### src/rtl/fetch_stage.sv
// Instruction-fetch stage: PC register, next-PC selection, IF/ID pipeline register,
// and stall/flush event counters for performance inspection.
module fetch_stage #(
  parameter logic [31:0] RESET_PC = 32'h0000_0000,
  parameter int          CNT_W    = 32
) (
  input  logic             clk,
  input  logic             reset,
  input  logic             stall_IF_ID,
  input  logic             flush_IF,
  input  logic [1:0]       ID_PCSrc,
  input  logic             branch_taken,
  input  logic [31:0]      ID_BranchTarget,
  input  logic [31:0]      ID_JumpTarget,
  input  logic [31:0]      ID_RsData,
  output logic [31:0]      imem_addr,
  input  logic [31:0]      imem_rdata,
  output logic [31:0]      IF_PC,
  output logic [31:0]      ID_Inst,
  output logic [31:0]      ID_PC,
  output logic [31:0]      ID_PCPlus4,
  output logic             ID_Valid,
  output logic [CNT_W-1:0] stall_count,
  output logic [CNT_W-1:0] flush_count
);

  localparam logic [1:0] SRC_SEQ    = 2'b00;
  localparam logic [1:0] SRC_BRANCH = 2'b01;
  localparam logic [1:0] SRC_JUMP   = 2'b10;
  localparam logic [1:0] SRC_REG    = 2'b11;

  logic [31:0]      r_pc;
  logic [31:0]      r_id_inst;
  logic [31:0]      r_id_pc;
  logic [31:0]      r_id_pc_plus4;
  logic             r_id_valid;
  logic [CNT_W-1:0] r_stall_count;
  logic [CNT_W-1:0] r_flush_count;

  logic [31:0]      w_pc_plus4;
  logic [31:0]      w_next_pc;
  logic             w_redir;

  assign w_pc_plus4 = r_pc + 32'd4;

  assign w_redir = ((ID_PCSrc == SRC_BRANCH) && branch_taken) ||
                   (ID_PCSrc == SRC_JUMP) || (ID_PCSrc == SRC_REG);

  // Stall is applied in the register enable; this selects the unstalled target.
  always_comb begin
    w_next_pc = w_pc_plus4;
    case (ID_PCSrc)
      SRC_BRANCH: if (branch_taken) w_next_pc = ID_BranchTarget;
      SRC_JUMP:   w_next_pc = ID_JumpTarget;
      SRC_REG:    w_next_pc = {ID_RsData[31:2], 2'b00};
      default:    w_next_pc = w_pc_plus4;
    endcase
  end

  always_ff @(posedge clk) begin
    if (reset) begin
      r_pc <= RESET_PC;
    end else if (!stall_IF_ID) begin
      r_pc <= w_next_pc;
    end
  end

  // A redirect without flush still latches the fetched word; only flush makes a bubble.
  always_ff @(posedge clk) begin
    if (reset) begin
      r_id_inst     <= 32'd0;
      r_id_pc       <= 32'd0;
      r_id_pc_plus4 <= 32'd0;
      r_id_valid    <= 1'b0;
    end else if (!stall_IF_ID) begin
      if (flush_IF) begin
        r_id_inst     <= 32'd0;
        r_id_pc       <= 32'd0;
        r_id_pc_plus4 <= 32'd0;
        r_id_valid    <= 1'b0;
      end else begin
        r_id_inst     <= imem_rdata;
        r_id_pc       <= r_pc;
        r_id_pc_plus4 <= w_pc_plus4;
        r_id_valid    <= 1'b1;
      end
    end
  end

  always_ff @(posedge clk) begin
    if (reset) begin
      r_stall_count <= '0;
      r_flush_count <= '0;
    end else begin
      if (stall_IF_ID) begin
        r_stall_count <= r_stall_count + CNT_W'(1);
      end else if (flush_IF) begin
        r_flush_count <= r_flush_count + CNT_W'(1);
      end
    end
  end

  assign imem_addr   = r_pc;
  assign IF_PC       = r_pc;
  assign ID_Inst     = r_id_inst;
  assign ID_PC       = r_id_pc;
  assign ID_PCPlus4  = r_id_pc_plus4;
  assign ID_Valid    = r_id_valid;
  assign stall_count = r_stall_count;
  assign flush_count = r_flush_count;

endmodule
### config.mk
export PLATFORM = asap7
export DESIGN_NAME = fetch_stage
export DESIGN_NICKNAME = d
export VERILOG_FILES = /design/src/rtl/fetch_stage.sv
export SDC_FILE = /design/constraint.sdc
export NUM_CORES = 1
export LEC_CHECK = 0
export BUFFER_PORTS_ARGS = -buffer_cell BUFx2_ASAP7_75t_R
export CAP_MARGIN = 15
export CORE_MARGIN = 1.2
export CORE_UTILIZATION = 57
export CORNER = TC
export DETAILED_ROUTE_END_ITERATION = 16
export PLACE_DENSITY = 0.91
export SLEW_MARGIN = 20
export SYNTH_ARGS = -nofsm -noshare
export SYNTH_HDL_FRONTEND = slang
export SYNTH_SLANG_ARGS = --single-unit
### constraint.sdc
# times in ps, capacitances in fF
create_clock -name clk -period 940 [get_ports clk]
set_input_delay 188 -clock clk [delete_from_list [all_inputs] [get_ports clk]]
set_output_delay 188 -clock clk [all_outputs]
set_load 2 [all_outputs]
==> results.md, run 1 <==
* Antenna cell count at 0
* Worst slew margin at 27.15%
* Ratio of cells with drive above 1 in the final layout at between 40% and 50%
* Drt pass-1 iters at 4
* Kind of end point of the critical path: register
* All-Layer GR Usage at 13.37%
* Die Y at 18.37 um
* RR Endpoint: ID_PCPlus4[31]$_SDFFE_PP0N_
* Worst path required time at between 1000 and 1500 ps
* Design Power at 0.0005316 W
* Worst hold path class: reg2reg
* Final setup vio count at 0
* Cell taking the most area after synthesis: DFFHQNx1
* Fmax at 1928 MHz
* Total CTS buffers at 17
* Final GP Congestion at 0.5839
* Synth area leaders: DFFHQNx1, AND2x2, INVx1, BUFx2, OR3x1
* Slowest cell on crit path: BUFx3
* Layout Skew at 7.223 ps
* Pwr Density at roughly 3100 nW/um^2
* Yosys warnings at 1
* Starting Density at 58.48%
* Gates resized, CTS repair at 0
* CTS tree: built
* Area Overhead vs Synth at 19.47%
* Hpwl dp at 2858 um
* Cells after DPL at 1,560
* Drt drc at 0
* Final net count at 1,602
* Largest net degree at the start of global routing at 95
* Remaining global-route overflow at 0
* HP Start: ID_PCPlus4[26]$_SDFFE_PP0N_
* Buffers on Ports at 357
* Clock root buffer: BUFx4
* Area of the die at 337.5 sq um
* Clk pin slew, worst setup/hold paths at about 20 ps
* Hold WS at roughly 64 ps
* Die Width at 18.37 um
* Tmin final at 518.6 ps
* Initial drt markers at 309
* Library cells used by synthesis at 30
* Max cap viols at 0
* # IOs at 360
* Final Non-Filler Cells at around 1,600
* Slew Limit Fails at 0
* Peak VDD IR at 0.001549 V
* Clock Tree Buf Depth at 2
* Worst r2r path cells at 5
* Max stage delay on crit path at 105 ps
* Sequential share of the synthesized area at 38.31%
* Worst-skew pair later-pin latency at around 90 ps
* Kind of critical path: in2reg
* Fraction of registers with async set/reset at 0%
* Hold path endpoint: ID_PCPlus4[26]$_SDFFE_PP0N_
* CP max FO at 94
* Crit-path cells: BUFx3 -> BUFx3 -> OR3x1 -> OR3x1 -> OR5x1 -> AOI21x1
* CP top delay family: simple AND/OR/NAND/NOR gates
* Post-CTS Hold Fix Bufs at 0
* CP Launch Type: input port
* Final TNS setup at 0 ps
* Top_reg_cell synth: DFFHQNx1
* Final ANT Viol Nets at 0
* Pleak at 162.5 nW
* Top cell type's share of synthesized area at a little under two fifths
* Buf+Inv Stages, Crit Path at 2
* Unrepaired setup endpoints after global routing: false
* Synthesized area at 145.4 sq um
* Core area at ~250 sq um
* Vias/cell at 7.510
* DR vias at 11,990
* Routed WL at slightly below 4000 um
* Synthesized area per cell at 0.1215 sq um
* Final worst path period share at approximately 55%
* DR WL/cell at ~2.4 um
* Final Hold Fails at 0
* H-tree levels at 4
* Tightest Pin Transition at ~230 ps
* Arrival time worst endpoint at 582 ps
* Reg2reg setup slack at roughly 540 ps
* Postcts setup bufs at 0
* CTS Sinks at 191
* Seq cells post-synth at 191
* Mapped Cells at 1,197
* Std cell rows at between 50 and 60
* First-pass GRT wire length at 5868 um
* Min-Delay Path Depth at 2
* Status: finished, final reports clean
* Synth Net Count at between 1,000 and 1,500
* Vias in the first global route at 11,040
* Reg-to-reg startpoint: IF_PC[2]$_SDFFE_PP0N_
==> metrics by stage <==
step,area (sq um),setup slack [ps],utilization (%)
floorplan,145.4,504.9,-
global placement,166.7,342.6,67.06
detailed placement,166.7,336.9,67.06
CTS,173.1,424.0,69.63
global route,173.7,416.1,69.87
finish,173.7,421.4,69.87
==> state kept, by name, indices dropped and copies added, names as in the netlist <==
register,count
ID_PC,32
IF_PC,32
ID_Inst,32
ID_PCPlus4,30
flush_count,32
ID_Valid,1
stall_count,32
==> placed cells by master (no fill, tap or decap), types with 2 or more instances in the layout <==
cell type / count
BUFx6f: 5
OR5x1: 24
AND4x1: 6
CKINVDCx10: 2
AOI21x1: 6
XNOR2x2: 35
NAND2x1: 34
AO221x1: 27
NOR2x1: 37
BUFx10: 16
CKINVDCx6p67: 3
INVx1: 197
AND3x1: 43
AO22x1: 39
INVx8: 2
INVx3: 3
AO32x1: 32
OAI21x1: 27
OR3x1: 78
OA211x2: 19
AND2x2: 111
OA21x2: 54
OA31x2: 3
BUFx2: 357
BUFx3: 3
OR4x1: 36
NOR3x1: 3
INVx6: 2
AOI221x1: 4
AO21x1: 50
OR2x2: 21
DFFHQNx1: 191
==> per-layer routing <==
metal	vias to the layer above	wire length (um)	track usage (%)
M5	0	276	5.629
M1	4567	-	-
M6	0	0	0
M4	258	491	5.112
M2	6161	1298	28.57
M7	-	0	0
M3	1000	1823	26.32
==> kinds of logic after synthesis <==
kind of cell | after synthesis | synth area share [%]
AND/OR/NAND/NOR | 395 | 24.86
XOR/XNOR | 36 | 3.971
AO/OA/AOI/OAI | 263 | 21.06
flip-flops | 191 | 38.31
buffers and inverters | 312 | 11.80
==> worst min-delay path: stages (launching register included) <==
cell and delay, ps:
DFFHQNx1 49, INVx1 10, AO32x1 20
==> synth_stat cells (32+ instances only) <==
master,number
AND2x2,111
AND3x1,43
AO21x1,50
AO22x1,39
AO32x1,32
BUFx2,110
DFFHQNx1,191
INVx1,199
NAND2x1,34
NOR2x1,37
OA21x2,54
OR3x1,78
OR4x1,36
XNOR2x2,35
==> layout make-up <==
type	instances	area [sq um]
clock inverter	13	2.843
tap	116	3.383
multi-input combinational	694	72.54
fill	1274	74.91
sequential	191	55.70
clock buffer	19	3.558
inverter	199	8.748
timing repair buffer	364	26.94
==> worst max-delay path by stage <==
stage | end | slack (ps) | startpoint | cells after the start
3_5_place_dp | IF_PC[31]$_SDFFE_PP0N_ | 337 | ID_PCSrc[0] | 6
3_3_place_gp | IF_PC[31]$_SDFFE_PP0N_ | 343 | ID_PCSrc[0] | 6
2_1_floorplan | flush_count[22]$_SDFFE_PP0P_ | 505 | flush_IF | 8
5_1_grt | flush_count[22]$_SDFFE_PP0P_ | 416 | stall_IF_ID | 6
4_1_cts | IF_PC[31]$_SDFFE_PP0N_ | 424 | ID_PCSrc[0] | 6
6_report | flush_count[22]$_SDFFE_PP0P_ | 421 | stall_IF_ID | 6
==> report_power, final <==
part	switching (W)	total (W)	leakage, nW	internal, W
Combinational	0.0000402	0.0000794	113	0.0000391
Clock	0.000106	0.000195	7.49	0.0000890
Sequential	0.00000796	0.000257	42.2	0.000249
Power figures use the tool's default switching activity.
==> run 2, diff against run 1 <==
--- a/config.mk
+++ b/config.mk
@@ -5,13 +5,14 @@
 export SDC_FILE = /design/constraint.sdc
 export NUM_CORES = 1
 export LEC_CHECK = 0
+export ABC_AREA = 1
 export BUFFER_PORTS_ARGS = -buffer_cell BUFx2_ASAP7_75t_R
 export CAP_MARGIN = 15
 export CORE_MARGIN = 1.2
-export CORE_UTILIZATION = 57
+export CORE_UTILIZATION = 54
 export CORNER = TC
 export DETAILED_ROUTE_END_ITERATION = 16
-export PLACE_DENSITY = 0.91
+export PLACE_DENSITY = 0.86
 export SLEW_MARGIN = 20
 export SYNTH_ARGS = -nofsm -noshare
 export SYNTH_HDL_FRONTEND = slang
==> constraint.sdc (replaced) <==
# times in ps, capacitances in fF
create_clock -name clk -period 521 [get_ports clk]
set_input_delay 104.2 -clock clk [delete_from_list [all_inputs] [get_ports clk]]
set_output_delay 104.2 -clock clk [all_outputs]
set_load 2 [all_outputs]
==> run 2 against run 1 <==
  * Via count is 2.2% higher
  * Flip-flop and latch count unchanged
  * Register-to-register slack worse by 340 ps
  * Hold slack got worse by 24 ps
  * Core utilization shrank 3.8 points
  * Combinational power rose by 86%
  * Critical path type is now reg2out
  * Routed wire length is 0.75% higher
  * Largest cell class unchanged
==> results.md, run 2 <==
* Status: finished, final reports clean
* Reg2reg setup slack at 207 ps (-337 ps)
* Initial drt markers at 231 (-25%)
* Commonest cells after routing, fill and taps aside: BUFx2, INVx1, DFFHQNx1
* Final setup vio count at 0 (unchanged)
* Drt pass-1 iters at 4 (unchanged)
* Sequential share of the synthesized area at 35.52% (-2.8 points)
* DR WL/cell at 2.285 um (-6.2%)
* Synth Net Count at 1,427 (+7.1%)
* Largest net degree at the start of global routing at 95 (unchanged)
* Cell taking the most area after synthesis: DFFHQNx1
* Vias in the first global route at 11,590 (+4.9%)
* Final Cell Area at 187.6 sq um (+8.0%)
* Total CTS buffers at 17 (unchanged)
* Uppermost layer routed: M5
* Area Overhead vs Synth at 19.63%
* Antenna cell count at 0 (unchanged)
* Buffers on Ports at 357 (unchanged)
* Kind of critical path: reg2out
* Clk pin slew, worst setup/hold paths at 20 ps (about the same)
* Peak VDD IR at 0.002770 V (+79%)
* Mapped Cells at 1,292 (+7.9%)
* Max cap viols at 0 (unchanged)
* Arrival time worst endpoint at 224 ps (-358 ps)
* Worst r2r path cells at 9 (+4)
* H-tree levels at 4 (unchanged)
* Stages on worst setup path at 2 (-4)
* Worst setup endpoint: IF_PC[18]
* CP top delay family: flip-flops
* Synth area leaders: DFFHQNx1, AND2x2, INVx1, AO22x1, BUFx2
* Synthesized area at 156.8 sq um (+7.8%)
* Synthesized area per cell at 0.1213 sq um (about the same)
* Final worst path period share at 63.08%
* Tmin final at approximately 330 ps
* Final ANT Viol Nets at 0 (unchanged)
* Design Power at 0.0009865 W (+86%)
* Top_reg_cell synth: DFFHQNx1
* Count leader, synth: INVx1
* Hpwl dp at 2942 um (+2.9%)
* Yosys warnings at 1 (unchanged)
* Die Width at 19.44 um (+5.8%)
* Final GP Congestion at 0.5848 (+0.15%)
* Slowest cell on crit path: DFFHQNx1
* Worst-skew pair later-pin latency at 88 ps (about the same)
* Vias/cell at 7.143 (-4.9%)
* Setup crit start: IF_PC[18]$_SDFFE_PP0N_
* Fmax at 3043 MHz
* Starting Density at 55.23% (-3.2 points)
* # fillers at 1,409 (+11%)
* Fraction of registers with async set/reset at 0% (unchanged)
* Crit-path cells: INVx1 -> BUFx2
* Postcts setup bufs at 0 (unchanged)
* Kind of end point of the critical path: primary output
* Final Hold Fails at 0 (unchanged)
* Die Y at 19.44 um (+5.8%)
* Area of the die at 377.9 sq um (+12%)
* Layout Skew at 7.456 ps (+0.2331 ps)
* Area of placed instances at 179.8 sq um (+7.9%)
* CTS Sinks at 191 (unchanged)
* CTS tree: built
* Ratio of cells with drive above 1 in the final layout at 39.72% (-3.8 points)
* Post-CTS Hold Fix Bufs at 0 (unchanged)
* Core area at 283.8 sq um (+14%)
* Slew Limit Fails at 0 (unchanged)
* CP max FO at 4 (-96%)
* Most frequent cells after synthesis: INVx1, DFFHQNx1, AND2x2
* Library cells used by synthesis at 37 (+23%)
* Top cell type's share of synthesized area at 35.52% (-2.8 points)
* Unrepaired setup endpoints after global routing: false
* Buf+Inv Stages, Crit Path at 2 (unchanged)
* Final net count at 1,713 (+6.9%)
* Worst slew margin at 34.46% (+7.3 points)
* Worst hold path class: in2reg
* Clock Tree Buf Depth at 2 (unchanged)
* Gates resized, CTS repair at 0 (unchanged)
* Wl on M2 at 1425 um (+9.8%)
* Reg-to-reg startpoint: IF_PC[2]$_SDFFE_PP0N_
* Final TNS setup at 0 ps (unchanged)
* Clock root buffer: BUFx4
* First-pass GRT wire length at 6044 um (+3.0%)
* DR vias at 12,250 (+2.2%)
* Pleak at 166.8 nW (+2.6%)
* Std cell rows at 62 (+6.9%)
* Drt drc at 0 (unchanged)
* # IOs at 360 (unchanged)
* M3 Routed Length at 1858 um (+1.9%)
* All-Layer GR Usage at 12.22% (-1.2 points)
* Routed M4 length at 430 um (-12%)
* RR Endpoint: ID_PCPlus4[21]$_SDFFE_PP0N_
* Max stage delay on crit path at 72 ps (-33 ps)
* Tightest Pin Transition at 209.7 ps (-23.41 ps)
* Remaining global-route overflow at 0 (unchanged)
* Seq cells post-synth at 191 (unchanged)
* Worst path required time at 417 ps (-587 ps)
* Pwr Density at 5259 nW/um^2 (+72%)
* Routed WL at 3919 um (+0.75%)
* Commonest non-fill, non-tap cell in the layout: BUFx2
* CP Launch Type: register
## run 2: worst min path at each step
| stage | from | to | slack [ps] | cells after the start |
|---|---|---|---|---|
| floorplan | stall_count[29]$_SDFFE_PP0P_ | stall_count[29]$_SDFFE_PP0P_ | 51 | 1 |
| global placement | stall_count[29]$_SDFFE_PP0P_ | stall_count[29]$_SDFFE_PP0P_ | 53 | 1 |
| detailed placement | stall_count[25]$_SDFFE_PP0P_ | stall_count[25]$_SDFFE_PP0P_ | 54 | 1 |
| CTS | reset | flush_count[9]$_SDFFE_PP0P_ | 38 | 2 |
| global route | reset | flush_count[9]$_SDFFE_PP0P_ | 37 | 2 |
| finish | reset | flush_count[9]$_SDFFE_PP0P_ | 40 | 2 |
## run 2: kinds of logic after synthesis
family                    Yosys count  synth area share (%)
xor gates and xnor gates           13                 1.358
buffers and inverters             339                 11.60
DFF                               191                 35.52
and+or+nand+nor                   435                 27.71
AOI/OAI and AO/OA                 314                 23.81
## run 2: layer usage
metal	GRT usage, %	vias to the layer above
M2	27.05	6388
M6	0	0
M7	0	-
M3	24.55	916
M5	3.989	0
M4	3.910	208
M1	-	4738
## run 2: final cells by class
type	instances	area, sq um	area share [%]
multi-input combinational	762	82.90	44.20
tap	124	3.616	1.928
clock buffer	22	4.593	2.449
timing repair buffer	368	27.70	14.77
clock inverter	10	2.347	1.252
sequential	191	55.70	29.70
inverter	238	10.70	5.706
## run 2: per-stage QoR
step | worst slack [ps] | hold WS, ps | std cells | util, %
after detailed placement | 136.8 | 53.55 | 1680 | 63.36
after global placement | 139.8 | 52.85 | 1680 | 63.36
final | 192.4 | 39.96 | 1715 | 66.08
after global routing | 180.9 | 37.13 | 1715 | 66.08
after floorplan | 214.8 | 51.39 | 1292 | -
after CTS | 188.7 | 37.71 | 1712 | 65.80
## run 2: report_power, final
group | internal (W) | switching (W) | leakage [nW] | total, W
Sequential | 0.000449 | 0.00000936 | 42.3 | 0.000458
Clock | 0.000199 | 0.000181 | 8.50 | 0.000380
Combinational | 0.0000673 | 0.0000808 | 116 | 0.000148
Total | 0.000715 | 0.000272 | 167 | 0.000986
==> run 3, diff against run 2 <==
--- a/config.mk
+++ b/config.mk
@@ -9,10 +9,10 @@
 export BUFFER_PORTS_ARGS = -buffer_cell BUFx2_ASAP7_75t_R
 export CAP_MARGIN = 15
 export CORE_MARGIN = 1.2
-export CORE_UTILIZATION = 54
+export CORE_UTILIZATION = 48
 export CORNER = TC
 export DETAILED_ROUTE_END_ITERATION = 16
-export PLACE_DENSITY = 0.86
+export PLACE_DENSITY = 0.81
 export SLEW_MARGIN = 20
 export SYNTH_ARGS = -nofsm -noshare
 export SYNTH_HDL_FRONTEND = slang
==> constraint.sdc (replaced) <==
# times in ps, capacitances in fF
create_clock -name clk -period 290 [get_ports clk]
set_input_delay 58 -clock clk [delete_from_list [all_inputs] [get_ports clk]]
set_output_delay 58 -clock clk [all_outputs]
set_load 2 [all_outputs]
==> run 3 against run 2 <==
  * Routed wire length is 2.4% higher
  * Sequential power is 79% higher
  * Combinational power is 91% higher
  * Flip-flop and latch count stayed put
  * Power is 82% higher
  * Final cell count is 4.0% higher
  * Critical path depth stayed put
  * Die area is 11% higher
  * Hold slack worse by 37 ps
==> results.md, run 3 (synthesized netlist as in run 2, its figures left out) <==
* Slew Limit Fails at 0 (unchanged)
* Buffers on Ports at 357 (unchanged)
* Arrival time worst endpoint at 222 ps (-2 ps)
* Starting Density at 48.93% (-6.3 points)
* Final Cell Area at 192.5 sq um (+2.7%)
* DR vias at 12,540 (+2.4%)
* Ratio of cells with drive above 1 in the final layout at 42.10% (+2.4 points)
* Final GP Congestion at 0.5688 (-2.7%)
* Area Overhead vs Synth at 22.80%
* Area of placed instances at 183.6 sq um (+2.1%)
* Multi-input logic area at 82.96 sq um (about the same)
* Status: finished, final reports clean
* Clk pin slew, worst setup/hold paths at 19 ps (about the same)
* Drt drc at 0 (unchanged)
* # IOs at 360 (unchanged)
* Tmin final at 280.5 ps
* Vias/cell at 7.033 (-1.5%)
* Worst Slack Setup Final at 9.548 ps (-182.8 ps)
* Routed M4 length at 521 um (+21%)
* Antenna cell count at 0 (unchanged)
* Final Non-Filler Cells at 1,783 (+4.0%)
* Buf+Inv Stages, Crit Path at 2 (unchanged)
* Final TNS setup at 0 ps (unchanged)
* Layout Skew at 6.779 ps (-0.6769 ps)
* Max stage delay on crit path at 68 ps (-5 ps)
* Crit-path cells: INVx1 -> BUFx2
* Die Width at 20.47 um (+5.3%)
* Design Power at 0.001791 W (+82%)
* Pleak at 174.7 nW (+4.8%)
* Final setup vio count at 0 (unchanged)
* CP top delay family: flip-flops
* Largest net degree at the start of global routing at 60 (-37%)
* Drt pass-1 iters at 4 (unchanged)
* Stages on worst setup path at 2 (unchanged)
* Routed WL at 4013 um (+2.4%)
* Commonest non-fill, non-tap cell in the layout: BUFx2
* First-pass GRT wire length at 5991 um (-0.88%)
* Hpwl dp at 3075 um (+4.5%)
* M3 Routed Length at 1862 um (+0.22%)
* # fillers at 1,668 (+18%)
* Area of the die at 419.1 sq um (+11%)
* Cells after DPL at 1,720 (+2.4%)
* Core area at 320.4 sq um (+13%)
* H-tree levels at 4 (unchanged)
* CP Launch Type: register
* CP max FO at 5 (+1)
* Peak VDD IR at 0.004840 V (+75%)
* Reg-to-reg startpoint: IF_PC[2]$_SDFFE_PP0N_
* Die Y at 20.47 um (+5.3%)
* Final Hold Fails at 0 (unchanged)
* Kind of end point of the critical path: primary output
* Clock root buffer: BUFx4
* Max cap viols at 0 (unchanged)
* Wl on M2 at 1424 um (about the same)
* Final ANT Viol Nets at 0 (unchanged)
* Worst hold path class: in2reg
* Dpl ws at 5.740 ps (-131.1 ps)
* Remaining global-route overflow at 0 (unchanged)
* Fmax at 3566 MHz
* Setup crit start: IF_PC[24]$_SDFFE_PP0N_
* Unrepaired setup endpoints after global routing: false
* All-Layer GR Usage at 11.14% (-1.1 points)
* Worst slew margin at 70.83% (+36 points)
* Worst-skew pair later-pin latency at 88 ps (about the same)
* Final net count at 1,773 (+3.5%)
* Sequential cell area at 55.70 sq um (unchanged)
* Initial drt markers at 301 (+30%)
* Worst path required time at 232 ps (-185 ps)
* CTS Sinks at 191 (unchanged)
* Total CTS buffers at 17 (unchanged)
* Slowest cell on crit path: DFFHQNx1
* Clock Tree Buf Depth at 2 (unchanged)
* Pwr Density at 9303 nW/um^2 (+77%)
* Vias in the first global route at 11,690 (+0.91%)
* Std cell rows at 66 (+6.5%)
* Kind of critical path: reg2out
* Tightest Pin Transition at 93.35 ps (-116.4 ps)
* Final worst path period share at 96.71%
* Reg2reg setup slack at 11 ps (-196 ps)
* Commonest cells after routing, fill and taps aside: BUFx2, INVx1, DFFHQNx1
* DR WL/cell at 2.251 um (-1.5%)
* CTS tree: built
* RR Endpoint: ID_PCPlus4[23]$_SDFFE_PP0N_
* Worst setup endpoint: imem_addr[24]
* Worst r2r path cells at 9 (unchanged)
## run 3: tightest hold or removal path, cell delays in order
cell,delay [ps]
BUFx2,16
AOI221x1,19
AOI21x1,12
## run 3: per-layer routing
layer,vias up,GRT usage (%),part of all wire [%]
M1,4861,-,-
M2,6601,24.40,35
M3,866,22.19,46
M4,207,4.432,13
M5,2,3.213,4.9
M6,2,0,0
M7,-,0.1498,0.15
## run 3: final cells by class
type / instances / share of cell area (%)
multi-input combinational: 762 / 43.09
timing repair buffer: 428 / 17.05
tap: 132 / 1.999
sequential: 191 / 28.93
clock inverter: 11 / 0.9845
inverter: 238 / 5.574
clock buffer: 21 / 2.370
## run 3: worst min path at each step
| stage | startpoint | endpoint | slack [ps] | cells past startpoint |
|---|---|---|---|---|
| after floorplan | stall_count[29]$_SDFFE_PP0P_ | stall_count[29]$_SDFFE_PP0P_ | 51 | 1 |
| after global placement | stall_count[29]$_SDFFE_PP0P_ | stall_count[29]$_SDFFE_PP0P_ | 53 | 1 |
| after detailed placement | stall_count[25]$_SDFFE_PP0P_ | stall_count[25]$_SDFFE_PP0P_ | 54 | 1 |
| after CTS | ID_BranchTarget[26] | IF_PC[26]$_SDFFE_PP0N_ | 0.6 | 3 |
| after global routing | imem_rdata[2] | ID_Inst[2]$_SDFFE_PP0N_ | 0.09 | 3 |
| final | ID_BranchTarget[19] | IF_PC[19]$_SDFFE_PP0N_ | 3 | 3 |
## run 3: report_power, final
part,leakage (nW),switching [W],internal [W]
registers,42.3,0.0000150,0.000806
logic,124,0.000150,0.000132
clock network,8.54,0.000330,0.000357
total,175,0.000496,0.00130
## run 3: what timing repair did
item                       in CTS  in global routing
gates cloned                    0                  0
hold endpoints to repair       13                  2
setup endpoints to repair       2                 16
hold buffers                   22                  2
resized for setup               0                  3
setup buffers                   1                  6
pin swaps                       0                  2
## run 3: metrics by stage
step	util [%]	hold slack (ps)
final	60.08	3.332
after global routing	60.08	0.09406
after CTS	59.85	0.6034
after detailed placement	57.30	53.67
after global placement	57.30	52.87
after floorplan	-	51.39
